$ cat src/rtl/out_sig_monitor.sv
// Output-signature monitor: folds sampled DUT output words into a 32-bit CRC-style signature.
// Optional compare-against-expected port pair is enabled by defining OUT_SIG_MONITOR_CMP_EN.
`timescale 1ns/1ps
module out_sig_monitor #(
    parameter int          OUT_W       = 330,
    parameter int          NUM_SAMPLES = 100,
    parameter logic [31:0] SIG_SEED    = 32'hFFFFFFFF
) (
    input  logic             clk,
    input  logic             rst,
    input  logic             start,
    input  logic             sample_en,
    input  logic [OUT_W-1:0] out_flat,
    output logic             busy,
    output logic [15:0]      sample_cnt,
    output logic             sig_valid,
    input  logic             sig_ready,
    output logic [31:0]      sig_data
`ifdef OUT_SIG_MONITOR_CMP_EN
    ,
    input  logic [31:0]      exp_sig,
    output logic             mismatch
`endif
);

    localparam int          CHUNKS   = (OUT_W + 31) / 32;
    localparam int          PAD_W    = CHUNKS * 32;
    localparam logic [31:0] POLY     = 32'h04C11DB7;
    localparam logic [15:0] LAST_CNT = 16'(NUM_SAMPLES);

    typedef enum logic [1:0] {
        IDLE    = 2'd0,
        COLLECT = 2'd1,
        REPORT  = 2'd2
    } state_t;

    state_t      state_q;
    state_t      state_d;
    logic [31:0] sig_p1;
    logic [15:0] cnt_p1;
    logic [31:0] sig_data_p1;
    logic [31:0] fold_p0;
    logic [31:0] sig_next_p0;
    logic        vld_p0;
    logic        last_p0;
    logic        run_start;
    logic        handshake;

    // Chunks are taken from bit 0 upward; the top chunk is zero-extended.
    function automatic logic [31:0] fold_chunks(input logic [OUT_W-1:0] word);
        logic [PAD_W-1:0] padded;
        logic [31:0]      acc;
        padded            = '0;
        padded[OUT_W-1:0] = word;
        acc               = '0;
        for (int i = 0; i < CHUNKS; i++) begin
            acc = acc ^ padded[i*32 +: 32];
        end
        return acc;
    endfunction

    function automatic logic [31:0] crc_step(input logic [31:0] sig, input logic [31:0] f);
        logic [31:0] shifted;
        shifted = {sig[30:0], 1'b0};
        if (sig[31]) begin
            shifted = shifted ^ POLY;
        end
        return shifted ^ f;
    endfunction

    assign run_start = (state_q == IDLE) && start;
    assign handshake = (state_q == REPORT) && sig_ready;

    // Stage p0: fold the sampled word and form the next signature.
    assign fold_p0     = fold_chunks(out_flat);
    assign sig_next_p0 = crc_step(sig_p1, fold_p0);
    assign vld_p0      = (state_q == COLLECT) && sample_en && (cnt_p1 != LAST_CNT);
    assign last_p0     = vld_p0 && ((cnt_p1 + 16'd1) == LAST_CNT);

    always_comb begin
        state_d = state_q;
        case (state_q)
            IDLE: begin
                if (start) begin
                    state_d = COLLECT;
                end
            end
            COLLECT: begin
                if (last_p0) begin
                    state_d = REPORT;
                end
            end
            REPORT: begin
                if (handshake) begin
                    state_d = IDLE;
                end
            end
            default: state_d = IDLE;
        endcase
    end

    always_ff @(posedge clk) begin
        if (rst) begin
            state_q <= IDLE;
        end else begin
            state_q <= state_d;
        end
    end

    // Stage p1: signature, sample count and published signature registers.
    always_ff @(posedge clk) begin
        if (rst) begin
            sig_p1      <= SIG_SEED;
            cnt_p1      <= '0;
            sig_data_p1 <= '0;
        end else if (run_start) begin
            sig_p1 <= SIG_SEED;
            cnt_p1 <= '0;
        end else if (vld_p0) begin
            sig_p1 <= sig_next_p0;
            cnt_p1 <= cnt_p1 + 16'd1;
            if (last_p0) begin
                sig_data_p1 <= sig_next_p0;
            end
        end
    end

`ifdef OUT_SIG_MONITOR_CMP_EN
    logic mismatch_p1;

    always_ff @(posedge clk) begin
        if (rst) begin
            mismatch_p1 <= 1'b0;
        end else if (run_start) begin
            mismatch_p1 <= 1'b0;
        end else if (last_p0) begin
            mismatch_p1 <= (sig_next_p0 != exp_sig);
        end
    end

    assign mismatch = mismatch_p1;
`endif

    assign busy       = (state_q != IDLE);
    assign sig_valid  = (state_q == REPORT);
    assign sample_cnt = cnt_p1;
    assign sig_data   = sig_data_p1;

endmodule

$ cat config.mk
export PLATFORM = asap7
export DESIGN_NAME = out_sig_monitor
export DESIGN_NICKNAME = d
export VERILOG_FILES = /design/src/rtl/out_sig_monitor.sv
export SDC_FILE = /design/constraint.sdc
export NUM_CORES = 1
export LEC_CHECK = 0
export BUFFER_PORTS_ARGS = -buffer_cell BUFx3_ASAP7_75t_R
export CAP_MARGIN = 20
export CORE_UTILIZATION = 40
export CORNER = BC
export DETAILED_ROUTE_END_ITERATION = 12
export MAX_ROUTING_LAYER = M5
export PLACE_DENSITY = 0.73
export SYNTH_ARGS = -nofsm -noshare
export SYNTH_HDL_FRONTEND = slang
export SYNTH_SLANG_ARGS = --single-unit
$ cat constraint.sdc
# times in ps, capacitances in fF
create_clock -name clk -period 590 [get_ports clk]
set_clock_uncertainty 10 [all_clocks]
set_input_delay 177 -clock clk [delete_from_list [all_inputs] [get_ports clk]]
set_output_delay 177 -clock clk [all_outputs]
set_load 0.5 [all_outputs]
==> summary.txt, run 1 <==
CTS
  • # clock sinks: 82
  • Later-pin clock latency in the skew report: 48 ps
  • CTS tree: built
  • Hold Buf Count CTS: 0
  • Worst-case clock buffer depth: 2
  • Clock slew at reported path FFs: 20 ps
  • # Post-CTS Setup Buffers: 0
  • CTS root buf: BUFx4
  • CTS buffer count: 9
  • H-tree depth: 3
  • Resize count post-CTS: 0

Setup path
  • Crit-path leading delay family: simple AND/OR/NAND/NOR gates
  • Critical path data required time: 619 ps
  • Setup crit end kind: register
  • Worst-path maximum fanout: 31
  • Crit-path max cell delay: 77 ps
  • CP cell instances: BUFx3 -> INVx1 -> OR3x1 -> AO21x1 -> OR4x1 -> XNOR2x2 -> AND2x2
  • CP max-delay cell: AO21x1
  • Worst EP arrival: 385 ps
  • Number of buffers and inverters on the critical path: 2
  • Setup Crit Path Kind: input pin to register
  • CP startpoint kind: input pin

Detailed routing
  • Initial DRC count: 65
  • Vias: 7544
  • DR pass1 iterations: 3
  • Routed WL: 2400 microns
  • DRC: 0
  • Via density: 6.00
  • ANT nets after route: 0
  • Average routed wire per standard cell: 1.91 microns

Placement
  • Post-DP Area: 143 sq um
  • Pre-CTS setup slack: 175 ps
  • Number of port buffers: 384
  • DP Wirelength: 2070 microns
  • RD Place Congestion: 0.615

Synthesis
  • Syn Nets: 1097
  • Primary FF master, synth: DFFHQNx1
  • Synthesis Warnings: 1
  • Ys async rst share: 0
  • Count of cell types in the netlist: 27
  • Mapped Cells: 762
  • Netlist Area Pre-Place: 108 sq um
  • Post-synthesis sequential area ratio: 0.221
  • Mapped Avg Cell Area: 0.142 sq um
  • Flops & latches, synth: 82
  • Dominant cell type by area after synthesis: XNOR2x2
  • Top cell type's share of synthesized area: 0.454
  • Synth top area cells: XNOR2x2, DFFHQNx1, XOR2x2

STA
  • Hold Worst Slack: 33.9 ps
  • Post-route setup TNS: 0 ps
  • Max-slew violations: 0
  • RSZ-0062 raised after global routing: false
  • Worst-Margin Slew: 174 ps
  • Final period utilization: 0.603
  • Crit path time final: 356 ps
  • Final worst slack: 234 ps
  • Final-report setup violation count: 0
  • Max Fclk: 2810 MHz
  • Max-slew headroom: 0.457
  • Final hold vios: 0

Power
  • Switch Pwr: 0.215 mW
  • Sw frac: 0.249
  • Max IR drop VDD: 0.00234 V
  • Clk pwr share: 0.214
  • Pwr Density: 5930 nW/um^2
  • Reg power frac: 0.257
  • Leakage power: 117 nW
  • P_int: 0.650 mW
  • Combinational power share: 0.529

Global routing
  • GRT Util Overall: 0.111
  • First-pass GRT wire length: 3780 microns
  • Largest net degree at the start of global routing: 50
  • Vias in the first global route: 8006
  • GRT overflow: 0

Floorplanning
  • Core area: 266 sq um
  • Row count: 60
  • Die X: 18.5 microns
  • Ports: 385
  • Die H: 18.5 microns
  • Initial Utilization: 0.407
  • Die Area: 341 sq um

Cells and area
  • Core Util, Final: 0.549
  • Post-route cell area: 146 sq um
  • Area growth from synthesis to layout: 34.7%
  • Ratio of cells with drive above 1 in the final layout: 0.744
  • # nets final: 1468
  • Antenna diodes: 0

Outcome
  • Status: finished, final reports clean

Flow run
  • Max-cap violations: 0

Min path
  • Min-delay worst type: register to register
[registers in the layout (all words and copies together), names as in the netlist]
signal and flops:
sig_p1 32, sig_data 32, sample_cnt 16, state_q 2
[power by group through the flow]
| stage | clock, mW | sequential (mW) | combinational (mW) |
|---|---|---|---|
| after floorplan | 0 | 0.229 | 0.369 |
| after global placement | 0 | 0.231 | 0.458 |
| after detailed placement | 0 | 0.231 | 0.460 |
| after CTS | 0.186 | 0.223 | 0.461 |
| after global routing | 0.193 | 0.223 | 0.475 |
| final | 0.185 | 0.222 | 0.458 |
[layout by cell type (no fill, tap or decap), types with 4 or more instances in the layout]
master	instances
NOR2x1	23
XOR2x2	42
BUFx4	9
AND2x2	51
AND3x1	12
OA211x2	27
BUFx3	385
INVx1	55
NAND2x1	52
DFFHQNx1	82
OAI21x1	4
OR4x1	7
XNOR2x2	307
OA21x2	12
AO21x1	28
OR2x2	4
OR3x1	16
[synthesized netlist by cell type (all sizes together), types with 2 or more instances]
cell and number:
NOR3 2, NOR2 23, XNOR2 307, AND2 51
INV 55, OAI21 4, NAND2 52, DFFHQN 82
XOR2 42, AOI21 2, OA21 12, OR4 7
AO21 28, AND3 12, OR3 16, OA211 27
BUF 26, OR5 3, OR2 4, AND5 3
[final timing paths]
check / slack [ps] / cells past startpoint / end / from
max: 234 / 7 / sample_cnt[15]$_SDFFE_PP0P_ / sample_en
max reg2reg: 240 / 7 / sig_data[12]$_SDFFE_PP0P_ / sample_cnt[4]$_SDFFE_PP0P_
min reg2reg: 34 / 1 / state_q[0]$_SDFFE_PP0P_ / state_q[1]$_SDFFE_PP0P_
min: 34 / 1 / state_q[0]$_SDFFE_PP0P_ / state_q[1]$_SDFFE_PP0P_
[cell families (layout without fill, tap and decap cells)]
kind of cell	count (synthesis)	count (layout)	share of synthesized area
XOR/XNOR	349	349	0.517
AO/OA/AOI/OAI	76	76	0.0741
buffers and inverters	81	457	0.0425
AND/OR/NAND/NOR	174	174	0.146
flip-flops	82	82	0.221
[cell type report]
cell class,count,area (sq um)
clock buffers,15,2.41
clock inverters,1,0.0729
fillers,1324,120
inverters,55,2.41
multi-input cells,599,79.8
flip-flops and latches,82,23.9
well taps,120,3.50
repair buffers,386,33.8
[stage by stage]
stage,power (mW),instances
after floorplan,0.598,762
after global placement,0.689,1242
after detailed placement,0.691,1242
after CTS,0.870,1258
after global routing,0.890,1258
final,0.865,1258
[layer usage]
layer / GRT usage / vias up / wire length [microns]
M7: - / - / 0
M6: - / 0 / 0
M5: 0.0454 / 0 / 208
M4: 0.0412 / 199 / 292
M3: 0.163 / 500 / 1030
M2: 0.172 / 3724 / 863
M1: - / 3121 / -
No activity file was read; power rests on OpenSTA's default activity.
==> run 2, diff against run 1 <==
--- a/config.mk
+++ b/config.mk
@@ -5,13 +5,14 @@
 export SDC_FILE = /design/constraint.sdc
 export NUM_CORES = 1
 export LEC_CHECK = 0
+export ABC_AREA = 1
 export BUFFER_PORTS_ARGS = -buffer_cell BUFx3_ASAP7_75t_R
 export CAP_MARGIN = 20
 export CORE_UTILIZATION = 40
 export CORNER = BC
 export DETAILED_ROUTE_END_ITERATION = 12
 export MAX_ROUTING_LAYER = M5
-export PLACE_DENSITY = 0.73
+export PLACE_DENSITY = 0.72
 export SYNTH_ARGS = -nofsm -noshare
 export SYNTH_HDL_FRONTEND = slang
 export SYNTH_SLANG_ARGS = --single-unit
==> constraint.sdc (replaced) <==
# times in ps, capacitances in fF
create_clock -name clk -period 365 [get_ports clk]
set_clock_uncertainty 10 [all_clocks]
set_input_delay 109.5 -clock clk [delete_from_list [all_inputs] [get_ports clk]]
set_output_delay 109.5 -clock clk [all_outputs]
set_load 0.5 [all_outputs]
==> summary.txt, run 2 <==
Synthesis
  • Post-synthesis sequential area ratio: 0.204
  • Most frequent cell after synthesis: XOR2x2
  • Mapped Avg Cell Area: 0.141 sq um
  • Mapped Cells: 832
  • Synthesis Warnings: 1
  • Flops & latches, synth: 82
  • Post-synth top cells: XOR2x2, INVx1, DFFHQNx1, OAI21x1, XNOR2x2
  • Count of cell types in the netlist: 30
  • Ys async rst share: 0
  • Dominant cell type by area after synthesis: XOR2x2
  • Top cell type's share of synthesized area: 0.380
  • Synth top area cells: XOR2x2, DFFHQNx1, XNOR2x2
  • Syn Nets: 1167
  • Primary FF master, synth: DFFHQNx1
  • Netlist Area Pre-Place: 117 sq um

Global routing
  • GRT Util Overall: 0.109
  • Largest net degree at the start of global routing: 84
  • Vias in the first global route: 8424
  • GRT overflow: 0
  • First-pass GRT wire length: 3930 microns

CTS
  • # Post-CTS Setup Buffers: 0
  • Worst-case clock buffer depth: 2
  • CTS buffer count: 9
  • Later-pin clock latency in the skew report: 50 ps
  • # clock sinks: 82
  • Resize count post-CTS: 0
  • CTS tree: built
  • Clock slew at reported path FFs: 19 ps
  • H-tree depth: 3
  • Hold Buf Count CTS: 0
  • CTS root buf: BUFx4

Detailed routing
  • Routed WL: 2500 microns
  • Initial DRC count: 62
  • Via density: 5.89
  • Vias: 7886
  • DRC: 0
  • ANT nets after route: 0
  • Average routed wire per standard cell: 1.86 microns
  • DR pass1 iterations: 4

Setup path
  • Worst EP arrival: 344 ps
  • Setup crit end kind: register
  • Critical path data required time: 394 ps
  • Setup Crit Path Kind: register to register
  • Worst-path maximum fanout: 83
  • Most used cell, CP: NOR2x1
  • Crit-path max cell delay: 61 ps
  • CP cell instances: NOR2x1 -> NAND2x1 -> NOR2x1 -> AOI21x1 -> BUFx6f -> OAI21x1 -> AO21x1
  • CP startpoint kind: register
  • CP max-delay cell: DFFHQNx1

Cells and area
  • Antenna diodes: 0
  • Ratio of cells with drive above 1 in the final layout: 0.705
  • Core Util, Final: 0.536
  • Commonest cells after routing, fill and taps aside: BUFx3, XOR2x2, INVx1
  • Most common cell after layout, fill and taps aside: BUFx3
  • # nets final: 1543
  • Area growth from synthesis to layout: 32.3%

Floorplanning
  • Core area: 290 sq um
  • Row count: 63
  • Ports: 385
  • Initial Utilization: 0.405
  • Die Area: 366 sq um
  • Die H: 19.1 microns
  • Die X: 19.1 microns

Placement
  • DP Wirelength: 2190 microns
  • Number of port buffers: 384
  • RD Place Congestion: 0.611

Power
  • Max IR drop VDD: 0.00262 V
  • Leakage power: 119 nW
  • Pwr Density: 9130 nW/um^2

STA
  • RSZ-0062 raised after global routing: false
  • Max-slew headroom: -0.0227
  • Post-route setup TNS: 0 ps
  • Max-slew violations: 20
  • Worst-Margin Slew: 327 ps
  • Final hold vios: 0
  • Final-report setup violation count: 0
  • Max Fclk: 3170 MHz
  • Final period utilization: 0.864
  • Crit path time final: 315 ps

Outcome
  • Violated checks: slew limit
  • Status: finished, violations left

Min path
  • Min-delay worst type: register to register

Flow run
  • Max-cap violations: 0
==> run 2: cell count changes after synthesis, moves of 9 or more <==
cell and delta:
OR3x1 -16, OAI21x1 +69, AOI21x1 +9, OA211x2 -23, XOR2x2 +236, XNOR2x2 -238
NAND2x1 -25, INVx1 +31, NOR2x2 +33, AND3x1 -9
==> run 2: worst paths after layout <==
kind	cells after the start	startpoint	to	slack (ps)
max	7	sample_cnt[6]$_SDFFE_PP0P_	sig_p1[29]$_SDFFE_PP1P_	50
min reg2reg	2	sig_data[19]$_SDFFE_PP0P_	sig_data[19]$_SDFFE_PP0P_	38
max reg2reg	7	sample_cnt[6]$_SDFFE_PP0P_	sig_p1[29]$_SDFFE_PP1P_	50
min	2	sig_data[19]$_SDFFE_PP0P_	sig_data[19]$_SDFFE_PP0P_	38
==> run 2: metrics by stage <==
stage	area [sq um]	total power [mW]	hold slack, ps	setup slack, ps	cells
2_1_floorplan	117	0.978	36.1	95.3	832
3_3_place_gp	153	1.13	38.3	57.3	1323
3_5_place_dp	153	1.13	37.8	55.5	1323
4_1_cts	155	1.43	38.4	69.2	1338
5_1_grt	155	1.46	39.4	57.2	1338
6_report	155	1.42	38.1	49.7	1338
==> run 2: kinds of logic (layout without fill, tap and decap cells) <==
| group | after synthesis | after routing | synth area share |
|---|---|---|---|
| simple gates | 151 | 151 | 0.138 |
| flops | 82 | 82 | 0.204 |
| xor+xnor | 347 | 347 | 0.474 |
| buf+inv | 115 | 495 | 0.0564 |
| compound gates | 137 | 137 | 0.128 |
==> run 2: cell type report <==
cell class	instances	area, sq um
fill	1459	135
multi-input combinational	635	86.9
timing repair buffer	392	34.5
sequential	82	23.9
inverter	88	3.91
tap	126	3.67
clock buffer	14	2.42
clock inverter	1	0.0729
==> run 2: worst max-delay path, delay by kind of cell (launching register included) <==
kind	cells	cell delay (ps)
compound gates	3	63
buf+inv	1	23
simple gates	3	47
flops	1	61
==> run 2: power by group <==
| group | internal [mW] | switching, mW | total, mW |
|---|---|---|---|
| logic | 0.507 | 0.250 | 0.757 |
| clock network | 0.179 | 0.125 | 0.304 |
| registers | 0.349 | 0.00968 | 0.358 |
==> run 2: per-layer routing <==
| layer | global-route usage | wire length, microns | vias up |
|---|---|---|---|
| M7 | - | 0 | - |
| M6 | - | 0 | 0 |
| M5 | 0.0404 | 241 | 0 |
| M4 | 0.0468 | 304 | 222 |
| M3 | 0.158 | 1080 | 512 |
| M2 | 0.167 | 873 | 3858 |
| M1 | - | - | 3294 |
==> run 3, diff against run 2 <==
--- a/config.mk
+++ b/config.mk
@@ -6,13 +6,14 @@
 export NUM_CORES = 1
 export LEC_CHECK = 0
 export ABC_AREA = 1
-export BUFFER_PORTS_ARGS = -buffer_cell BUFx3_ASAP7_75t_R
 export CAP_MARGIN = 20
 export CORE_UTILIZATION = 40
 export CORNER = BC
+export CTS_BUF_LIST = BUFx16f_ASAP7_75t_R
 export DETAILED_ROUTE_END_ITERATION = 12
+export DONT_BUFFER_PORTS = 1
 export MAX_ROUTING_LAYER = M5
-export PLACE_DENSITY = 0.72
+export PLACE_DENSITY = 0.6
 export SYNTH_ARGS = -nofsm -noshare
 export SYNTH_HDL_FRONTEND = slang
 export SYNTH_SLANG_ARGS = --single-unit
==> summary.txt, run 3 (synthesized netlist as in run 2, its figures left out) <==
Setup path
  • Number of buffers and inverters on the critical path: 2
  • CP cell instances: NOR2x1 -> NAND2x1 -> NOR2x1 -> AOI21x1 -> BUFx6f -> INVx1 -> OA21x2 -> OA21x2
  • Crit-path max cell delay: 69 ps
  • CP max-delay cell: INVx1
  • Reg2reg start: sample_cnt[6]$_SDFFE_PP0P_
  • Critical R2R Capture: sample_cnt[0]$_SDFFE_PP0P_
  • Critical path data required time: 382 ps
  • CP startpoint kind: register
  • Worst-path maximum fanout: 83
  • Setup crit end kind: register
  • Worst Setup SP: sample_cnt[6]$_SDFFE_PP0P_
  • R2R cell count: 8
  • R2R Setup Slk: 49 ps
  • Crit-path leading delay family: buffers and inverters
  • Setup Crit Path Kind: register to register
  • Worst EP arrival: 334 ps

Detailed routing
  • Via density: 6.59
  • ANT nets after route: 0
  • Initial DRC count: 71
  • DRC: 0
  • DR pass1 iterations: 3
  • Average routed wire per standard cell: 2.23 microns
  • Vias: 6290
  • Routed WL: 2130 microns

CTS
  • Resize count post-CTS: 0
  • CTS tree: built
  • # Post-CTS Setup Buffers: 0
  • Worst-case clock buffer depth: 2
  • CTS buffer count: 9
  • Later-pin clock latency in the skew report: 39 ps
  • Clock slew at reported path FFs: 10 ps
  • CTS root buf: BUFx16f
  • Hold Buf Count CTS: 0
  • H-tree depth: 3
  • # clock sinks: 82

Power
  • Pwr Density: 11800 nW/um^2
  • Total power: 1.46 mW
  • Reg power frac: 0.249
  • Sw frac: 0.264
  • P_int: 1.07 mW
  • Max IR drop VDD: 0.00369 V
  • Combinational power share: 0.435
  • Leakage power: 94.2 nW
  • Clk pwr share: 0.315
  • Switch Pwr: 0.384 mW

Cells and area
  • Core Util, Final: 0.425
  • FF/Latch Area: 23.9 sq um
  • Post-route cell area: 123 sq um
  • Commonest cells after routing, fill and taps aside: XOR2x2, INVx1, DFFHQNx1
  • Ratio of cells with drive above 1 in the final layout: 0.568
  • Most common cell after layout, fill and taps aside: XOR2x2
  • Final std cells w/o fill: 955
  • Antenna diodes: 0
  • # nets final: 1159
  • Area growth from synthesis to layout: 5.13%
  • Area of the multi-input gates: 86.9 sq um
  • Fill cells: 1357

Floorplanning
  • Initial Utilization: 0.405
  • Row count: 63
  • Die X: 19.1 microns
  • Die Area: 366 sq um
  • Die H: 19.1 microns
  • Ports: 385
  • Core area: 290 sq um

Min path
  • Hold-critical path depth: 2
  • WHS Endpoint: sig_data[19]$_SDFFE_PP0P_
  • Min-delay src: sig_data[19]$_SDFFE_PP0P_
  • Min-delay worst type: register to register

STA
  • Hold Worst Slack: 38.1 ps
  • Max-slew violations: 10
  • Crit path time final: 316 ps
  • Final period utilization: 0.866
  • Final hold vios: 0
  • Final worst slack: 48.8 ps
  • RSZ-0062 raised after global routing: false
  • Final-report setup violation count: 0
  • Max Fclk: 3160 MHz
  • Max-slew headroom: -0.0119
  • Post-route setup TNS: 0 ps
  • Worst-Margin Slew: 324 ps

Placement
  • Number of port buffers: 0
  • Pre-CTS setup slack: 64.0 ps
  • RD Place Congestion: 0.597
  • Post-Place Cells: 939
  • DP Wirelength: 1840 microns
  • Post-DP Area: 119 sq um

Flow run
  • Max-cap violations: 0

Global routing
  • GRT Util Overall: 0.0918
  • Vias in the first global route: 6828
  • First-pass GRT wire length: 3300 microns
  • Largest net degree at the start of global routing: 84
  • GRT overflow: 0

Outcome
  • Violated checks: slew limit
  • Status: finished, violations left
==> run 3: changes by cell type in the layout (fill, tap and decap cells not counted), sizes merged <==
cell  before  now
INV       89   92
BUF      406   20
==> run 3: cell type report <==
type | count | share of cell area
multi-input combinational | 635 | 0.704
sequential | 82 | 0.194
inverter | 88 | 0.0316
clock buffer | 12 | 0.0312
tap | 126 | 0.0298
timing repair buffer | 8 | 0.00756
clock inverter | 4 | 0.00224
==> run 3: power groups by stage <==
stage / clock, mW / sequential, mW / combinational, mW
finish: 0.459 / 0.362 / 0.634
CTS: 0.466 / 0.363 / 0.639
floorplan: 0 / 0.370 / 0.608
global placement: 0 / 0.372 / 0.637
global route: 0.476 / 0.362 / 0.659
detailed placement: 0 / 0.372 / 0.637
==> run 3: routing by layer <==
layer,vias up,track usage,wire [microns]
M4,205,0.0379,247
M2,3092,0.154,814
M7,-,-,0
M6,0,-,0
M5,0,0.0335,183
M1,2527,-,-
M3,466,0.124,883
==> run 3: how the worst max path moves through the flow <==
stage / endpoint / depth (start not counted) / slack [ps]
5_1_grt: sample_cnt[6]$_SDFFE_PP0P_ / 8 / 42
3_3_place_gp: sig_data[16]$_SDFFE_PP0P_ / 8 / 67
3_5_place_dp: sig_data[16]$_SDFFE_PP0P_ / 10 / 64
6_report: sample_cnt[0]$_SDFFE_PP0P_ / 8 / 49
2_1_floorplan: sig_data[5]$_SDFFE_PP0P_ / 7 / 95
4_1_cts: sig_data[16]$_SDFFE_PP0P_ / 10 / 67
==> run 3: worst reg2reg max path: cells and delay by family (launching register included) <==
family,cells,stage delay (ps)
simple gates,3,43
buf+inv,2,135
compound gates,3,59
flops,1,59
